$ cat config.mk
export PLATFORM = ihp-sg13g2
export DESIGN_NAME = board_input_scanner
export DESIGN_NICKNAME = d
export VERILOG_FILES = /design/src/rtl/board_input_scanner.sv
export SDC_FILE = /design/constraint.sdc
export NUM_CORES = 1
export LEC_CHECK = 0
export BUFFER_PORTS_ARGS = -buffer_cell sg13g2_buf_2
export CAP_MARGIN = 20
export CORE_ASPECT_RATIO = 1.25
export CORE_UTILIZATION = 40
export DETAILED_ROUTE_END_ITERATION = 16
export GPL_TIMING_DRIVEN = 0
export PLACE_DENSITY = 0.55
export SLEW_MARGIN = 20
export SYNTH_ARGS = -nofsm -noshare
export SYNTH_HDL_FRONTEND = slang
export SYNTH_SLANG_ARGS = --single-unit
$ cat constraint.sdc
create_clock -name clk -period 1.6 [get_ports clk]
set_clock_uncertainty 0.05 [all_clocks]
set_input_delay 0.16 -clock clk [delete_from_list [all_inputs] [get_ports clk]]
set_output_delay 0.16 -clock clk [all_outputs]
set_load 0.01 [all_outputs]
$ cat src/rtl/board_input_scanner.sv
// Board input scanner: synchronises and debounces slide switches and push
// buttons, then presents stable levels, one-cycle press pulses and a
// valid/ready press-event stream with a sticky overflow flag.
module board_input_scanner #(
    parameter int NUM_SW       = 16,
    parameter int NUM_BTN      = 5,
    parameter int CODE_W       = 3,
    parameter int TICK_CYCLES  = 8000,
    parameter int STABLE_TICKS = 4
) (
    input  logic                clk,
    input  logic                reset,
    input  logic [NUM_SW-1:0]   sw_in,
    input  logic [NUM_BTN-1:0]  btn_in,
    output logic [NUM_SW-1:0]   sw_state,
    output logic [NUM_BTN-1:0]  btn_state,
    output logic                sw_changed,
    output logic [NUM_BTN-1:0]  btn_pulse,
    output logic                evt_valid,
    output logic [CODE_W-1:0]   evt_code,
    input  logic                evt_ready,
    output logic                evt_overflow,
    input  logic                ovf_clr
);

    // Switches occupy the low bits, buttons the high bits of one input vector.
    localparam int N_IN  = NUM_SW + NUM_BTN;
    localparam int PRE_W = $clog2(TICK_CYCLES);
    localparam int CNT_W = $clog2(STABLE_TICKS + 1);

    logic [N_IN-1:0]    raw;
    logic [N_IN-1:0]    sync_1;
    logic [N_IN-1:0]    sync_2;
    logic [N_IN-1:0]    state;
    logic [N_IN-1:0]    accept;
    logic [CNT_W-1:0]   stab_cnt [N_IN];
    logic [PRE_W-1:0]   pre_cnt;
    logic               tick;
    logic [NUM_BTN-1:0] pend;
    logic [NUM_BTN-1:0] clr_mask;
    logic               ovf_set;

    assign raw       = {btn_in, sw_in};
    assign sw_state  = state[NUM_SW-1:0];
    assign btn_state = state[N_IN-1:NUM_SW];
    assign tick      = (pre_cnt == PRE_W'(TICK_CYCLES - 1));

    // Two-flop synchroniser on every raw pin.
    always_ff @(posedge clk or negedge reset) begin
        if (!reset) begin
            sync_1 <= '0;
            sync_2 <= '0;
        end else begin
            sync_1 <= raw;
            sync_2 <= sync_1;
        end
    end

    // Sample-tick prescaler, wraps at TICK_CYCLES-1.
    always_ff @(posedge clk or negedge reset) begin
        if (!reset)    pre_cnt <= '0;
        else if (tick) pre_cnt <= '0;
        else           pre_cnt <= pre_cnt + PRE_W'(1);
    end

    // An input flips when this tick is its STABLE_TICKS-th consecutive differing sample.
    always_comb begin
        accept = '0;
        for (int i = 0; i < N_IN; i++) begin
            accept[i] = tick && (sync_2[i] != state[i]) &&
                        (stab_cnt[i] == CNT_W'(STABLE_TICKS - 1));
        end
    end

    // Debounce state and per-input stable counters, advanced on ticks only.
    always_ff @(posedge clk or negedge reset) begin
        if (!reset) begin
            state <= '0;
            for (int i = 0; i < N_IN; i++) stab_cnt[i] <= '0;
        end else if (tick) begin
            state <= state ^ accept;
            for (int i = 0; i < N_IN; i++) begin
                if ((sync_2[i] == state[i]) || accept[i]) stab_cnt[i] <= '0;
                else                                       stab_cnt[i] <= stab_cnt[i] + CNT_W'(1);
            end
        end
    end

    // Change pulses, registered so they line up with the state flop update.
    always_ff @(posedge clk or negedge reset) begin
        if (!reset) begin
            sw_changed <= 1'b0;
            btn_pulse  <= '0;
        end else begin
            sw_changed <= |accept[NUM_SW-1:0];
            btn_pulse  <= accept[N_IN-1:NUM_SW] & sync_2[N_IN-1:NUM_SW];
        end
    end

    // Event presentation decoded from the pending flops only (lowest index wins).
    always_comb begin
        evt_code = '0;
        for (int i = NUM_BTN - 1; i >= 0; i--) begin
            if (pend[i]) evt_code = CODE_W'(i);
        end
    end

    assign evt_valid = |pend;

    // One-hot mask of the pending bit retired by this cycle's handshake.
    always_comb begin
        clr_mask = '0;
        for (int i = 0; i < NUM_BTN; i++) begin
            clr_mask[i] = evt_valid && evt_ready && (evt_code == CODE_W'(i));
        end
    end

    assign ovf_set = |(btn_pulse & pend & ~clr_mask);

    // Pending events (set beats clear) and sticky overflow (set beats clear).
    always_ff @(posedge clk or negedge reset) begin
        if (!reset) begin
            pend         <= '0;
            evt_overflow <= 1'b0;
        end else begin
            pend <= (pend & ~clr_mask) | btn_pulse;
            if (ovf_set)      evt_overflow <= 1'b1;
            else if (ovf_clr) evt_overflow <= 1'b0;
        end
    end

endmodule

==> results of run 1 <==
-- stage by stage --
step / instances / instance area, um^2 / power, mW / hold WS, ns
floorplan: 543 / 11800 / 5.21 / 0.134
global placement: 598 / 12300 / 5.29 / 0.134
detailed placement: 636 / 12600 / 5.30 / 0.134
CTS: 717 / 14500 / 9.64 / 0.130
global route: 720 / 14600 / 9.83 / 0.139
finish: 720 / 14600 / 9.58 / 0.137
-- timing repair --
| item | 4_1_cts | 5_1_grt |
|---|---|---|
| endpoints found under the setup margin | 57 | 38 |
| setup buffers | 1 | 3 |
| resized for setup | 12 | 10 |
| hold buffers | 22 | 0 |
| pin swaps | 1 | 5 |
| endpoints found under the hold margin | 22 | 0 |
-- path summary, 6_finish.rpt --
kind                       startpoint  slack (ns)      endpoint  cells after the start
min in group asynchronous       reset        0.29    sync_2[12]                      3
min                        sync_1[14]        0.14    sync_2[14]                      0
max                        pre_cnt[0]        0.06  stab_cnt[24]                     11
min reg2reg                sync_1[14]        0.14    sync_2[14]                      0
max reg2reg                pre_cnt[0]        0.06  stab_cnt[24]                     11
max in group asynchronous       reset        0.38     state[13]                      6
-- power by group --
group	total, mW	internal, mW	switching [mW]
Combinational	0.156	0.0682	0.0874
Sequential	5.13	5.12	0.0149
Clock	4.29	2.98	1.31
Total	9.58	8.17	1.41
-- cells by family (layout without fill, tap and decap cells) --
group / count (synthesis) / count (layout)
buffers and inverters: 59 / 236
AO/OA/AOI/OAI: 94 / 94
XOR/XNOR: 33 / 33
multiplexers: 21 / 21
flip-flops: 151 / 151
AND/OR/NAND/NOR: 185 / 185
-- flip-flops by register name, indices dropped and copies added, names as in the netlist --
signal	cells
btn_pulse	5
sw_changed	1
pend	5
state	21
stab_cnt	63
evt_overflow	1
pre_cnt	13
sync_1	21
sync_2	21
-- routing by layer --
metal | track usage [%] | wire (um)
Metal2 | 17.1 | 11300
Metal3 | 9.62 | 8260
Metal4 | 0.0421 | 282
Metal5 | 0 | 12
-- final cells by class --
type                            count  area [um^2]  share of cell area, %
Clock inverter                      9         49.0                  0.336
Clock buffer                       49         1500                   10.3
Multi-Input combinational cell    333         3810                   26.1
Timing Repair Buffer              119         1230                   8.40
Inverter                           41          223                   1.53
Buffer                             18          377                   2.59
Sequential cell                   151         7410                   50.7
-- worst reg2reg max path: cells and delay by family, from the launching register on --
family / cells / stage delay, ns
flops: 1 / 0.20
simple gates: 4 / 0.55
compound gates: 1 / 0.05
buf+inv: 6 / 0.56
-- cell usage in the layout, fill, tap and decap left out, types with 18 or more instances in the layout --
master	netlist	final
mux2_1	21	21
buf_1	2	36
buf_8	4	42
nor2b_1	32	32
xnor2_1	25	25
o21ai_1	67	67
nor3_1	18	18
nand2_1	38	38
buf_16	3	19
a21o_1	18	18
dlygate4sd3_1	0	22
inv_1	41	50
buf_2	4	62
dfrbpq_1	151	146
nor3_2	21	21
==> reports/metrics.cfg, run 1 <==
[clock_network]
clock-sinks=151
cts_max_level=5
cts_root_buf=buf_8
cts_made_buffers=49
clockBufferDepth=3
insertion_delay_ns=0.38
cts_tree=built
path_clk_slew_ns=0.03

[sta]
fin_crit_sh_pct=96.2
fin_crit_ns=1.54
finalHoldViolCount=0
drv_fanout=1
tightest_slew_ns=0.305
setup_viol=0
slew_headroom_pct=87.8
worst_slack_ns=0.0609
fin_setup_tns_ns=0
clock.fmax_mhz=650
report.final.slew_viol_count=0

[floorplan]
fp.dieH_um=227
start_util_pct=40.7
rows=50
dieArea_um2=42800
io_pins=57
fp.dieW_um=189
core-area_um2=28900
taps=0

[logic_synthesis]
synthCells=543
synthFlopType=dfrbpq_1
synthDistinctLibCells=30
yosysTopAreaCell=dfrbpq_1
synth_compound_area_share_pct=7.84
synth_xor_xnor_area_share_pct=4.07
yosysTopAreaCellShare_pct=62.8
synth.area.top_cells=dfrbpq_1, o21ai_1, mux2_1
synthSimpleGateAreaFrac_pct=17.2
synthMuxAreaShare_pct=3.23
synth_comb_area_leader=simple AND/OR/NAND/NOR gates
synth.most_common_cell=dfrbpq_1
synth_common_cells=dfrbpq_1, o21ai_1, inv_1
syn-num-nets=568
synth.ff_latch_count=151
syn_area_per_cell_um2=21.7
ys_seq_area_share_pct=62.8
yosys_warnings=1
synth_area_um2=11800

[setup_path]
crit_type=reg2reg
crit_family=simple AND/OR/NAND/NOR gates
cp.required_ns=1.79
critical_path.max_stage_delay_ns=0.20
crit_chain=and4_1 -> buf_8 -> nand2_2 -> or2_1 -> buf_8 -> buf_16 -> buf_8 -> buf_8 -> buf_2 -> or3_1 -> o21ai_1
critPathLaunchType=register
cp_max_fo=8
cp.arrival_ns=1.73
setup.worst_path.end_class=register
slowest_stage=dfrbpq_2
crit_buf_inv=6
crit_top_cell=buf_8

[finish]
syn2layout_area_growth_pct=23.9
fin_util_pct=50.4
layout-drive-gt1-share_pct=23.8
n_fill_cell=1555
diodes=0
finalNetCount=738

[routing]
routedWlPerCell_um=27.6
drtAntennaViolNets=0
drc=0
wirelength_um=19900
via_per_inst=6.15
dr.pass1.iters=4
num_vias=4430
drtIter0Drc=186

[global_route]
grt_usage_pct=6.47
antenna_found_initial=0
grt-ovfl-total=0
grt_pass1_wl_um=31300
grt_pass1_vias=4739
grt_max_degree=17

[placed_design]
dpl.hpwl_um=14000
place_ws_ns=-0.405
gp_congestion=0.480
portBuffers=55

[flow_run]
drv_cap=0

[power_and_ir_drop]
ir_worst_vdd_mv=4.75
power_density_nw_per_um2=656
p_leak_nw=1010

[run_status]
status=complete, but fails checks
violations=fanout limit

[worst_hold_path]
hold_class=reg2reg

(Power assumes the default switching activity.)
==> run 2, diff against run 1 <==
--- a/config.mk
+++ b/config.mk
@@ -8,9 +8,10 @@
 export BUFFER_PORTS_ARGS = -buffer_cell sg13g2_buf_2
 export CAP_MARGIN = 20
 export CORE_ASPECT_RATIO = 1.25
+export CORE_MARGIN = 22
 export CORE_UTILIZATION = 40
 export DETAILED_ROUTE_END_ITERATION = 16
-export GPL_TIMING_DRIVEN = 0
+export GPL_TIMING_DRIVEN = 1
 export PLACE_DENSITY = 0.55
 export SLEW_MARGIN = 20
 export SYNTH_ARGS = -nofsm -noshare
==> run 2 against run 1 <==
- the flow still finishes with violations (fanout limit)
- total power shrank 0.71%
- routed wire length decreased by 12%
- die area is 8.9% higher
- first-iteration DRC count down 32%
- register-to-register slack better by 0.08 ns
- worst setup slack better by 0.076 ns
- fmax is 5.2% higher
- sequential share of layout area increased by 1.1 points
- sequential cell count is the same
- sequential power about the same
- critical path type unchanged
==> reports/metrics.cfg, run 2 (synthesis gave the netlist of run 1 again) <==
[finish]
largest-register=stab_cnt
largest_register_ffs=63
postLayoutCellArea_um2=14300
layout-drive-gt1-share_pct=21.3
n_fill_cell=1596
multi_input_area_um2=3810
final_common_cell=dfrbpq_1
mostFrequentLayoutCells=dfrbpq_1, o21ai_1, buf_2
ff_latch_area_um2=7400
diodes=0
finalNetCount=732
syn2layout_area_growth_pct=21.1

[run_status]
violations=fanout limit
status=complete, but fails checks

[setup_path]
slowest_stage=or4_1
cp_max_fo=8
critPathLaunchType=register
cp.arrival_ns=1.66
setup.worst_path.end_class=register
cp.required_ns=1.80
crit_chain=nand3_1 -> or4_1 -> or2_1 -> buf_2 -> buf_1 -> nor3_2 -> mux2_1
critical_path.max_stage_delay_ns=0.22
crit_type=reg2reg

[sta]
finalHoldViolCount=0
slew_headroom_pct=88.7
fin_setup_tns_ns=0
fin_crit_ns=1.46
fin_crit_sh_pct=91.4
report.final.slew_viol_count=0
setup_viol=0
clock.fmax_mhz=684
rsz0062_at_grt=no
drv_fanout=1
tightest_slew_ns=0.283

[floorplan]
io_pins=57
dieArea_um2=46600
taps=0
start_util_pct=40.7
rows=50
core-area_um2=28900
fp.dieH_um=236
fp.dieW_um=198

[placed_design]
gp_congestion=0.516
dpl-instance-area_um2=12400
portBuffers=56
dpl.hpwl_um=12900

[power_and_ir_drop]
p_sw_mw=1.35
p_leak_nw=1020
intPower_mw=8.16
ir_worst_vdd_mv=16.3
power_density_nw_per_um2=667
comb_power_share_pct=1.6
sequentialPowerShare_pct=54.0
clkPwrFrac_pct=44.4
p_sw_share_pct=14.2

[clock_network]
post-cts-setup-buffers=0
clock-sinks=151
cts_tree=built
insertion_delay_ns=0.37
cts_max_level=5
cts_made_buffers=49
cts_root_buf=buf_8
path_clk_slew_ns=0.02
cts.repair.resized=0
ctsHoldBuffers=22
clockBufferDepth=3

[global_route]
antenna_found_initial=0
grt_usage_pct=5.30
grt-ovfl-total=0
grt_pass1_vias=4488
grt_max_degree=17
grt_pass1_wl_um=28300

[routing]
dr.pass1.iters=4
num_vias=4159
wl_metal3_um=7090
drtAntennaViolNets=0
drc=0
via_per_inst=5.82
wirelength_um=17500
wl_metal4_um=156
routedWlPerCell_um=24.5
wirelength_metal2_um=10300
drtIter0Drc=126

[flow_run]
drv_cap=0

[worst_hold_path]
hold_class=in2async

## run 2: changes by cell type in the layout (fill, tap and decap cells not counted)
cell,before,now
buf_16,19,16
dfrbpq_2,5,0
buf_2,62,64
buf_4,5,0
dfrbpq_1,146,151
buf_8,42,34
buf_1,36,44
## run 2: final timing paths
check / from / to / slack, ns / depth (start not counted)
worst max-delay path: pre_cnt[9] / state[7] / 0.14 / 7
worst min-delay path: reset / pend[1] / 0.12 / 2
worst max register to register: pre_cnt[9] / state[7] / 0.14 / 7
worst min register to register: sync_1[0] / sync_2[0] / 0.14 / 0
max in group asynchronous: reset / stab_cnt[0] / 0.99 / 3
min in group clk: sync_1[0] / sync_2[0] / 0.14 / 0
## run 2: power groups by stage
stage | sequential [mW] | clock, mW | combinational [mW]
final | 5.13 | 4.22 | 0.155
after global routing | 5.13 | 4.48 | 0.171
after CTS | 5.13 | 4.30 | 0.158
after detailed placement | 5.17 | 0 | 0.124
after global placement | 5.17 | 0 | 0.120
after floorplan | 5.17 | 0 | 0.0364
## run 2: final cells by class
class,instances,area share [%]
flip-flops and latches,151,51.9
multi-input cells,333,26.7
clock buffers,49,10.5
repair buffers,131,8.99
inverters,41,1.56
clock inverters,9,0.343
## run 2: critical path: cells and delay by family (launching register included)
family                 cells  cell delay, ns
buffers and inverters      2            0.30
DFF                        1            0.20
and+or+nand+nor            4            0.62
muxes                      1            0.17
## run 2: per-stage QoR
stage | utilization [%] | total power, mW | instances | worst slack (ns) | hold WS (ns)
after floorplan | - | 5.21 | 543 | 0.374 | 0.134
after global placement | 42.7 | 5.29 | 634 | 0.168 | 0.134
after detailed placement | 42.7 | 5.30 | 634 | 0.143 | 0.134
after CTS | 49.3 | 9.59 | 714 | 0.120 | 0.121
after global routing | 49.3 | 9.78 | 714 | 0.0377 | 0.103
final | 49.3 | 9.51 | 714 | 0.137 | 0.118
## run 2: metal layers
metal	vias up	share of wire (%)	GRT usage, %
Metal3	22	40	7.92
Metal4	0	0.89	0
Metal1	2320	-	-
Metal5	-	0	0
Metal2	1817	59	14.0
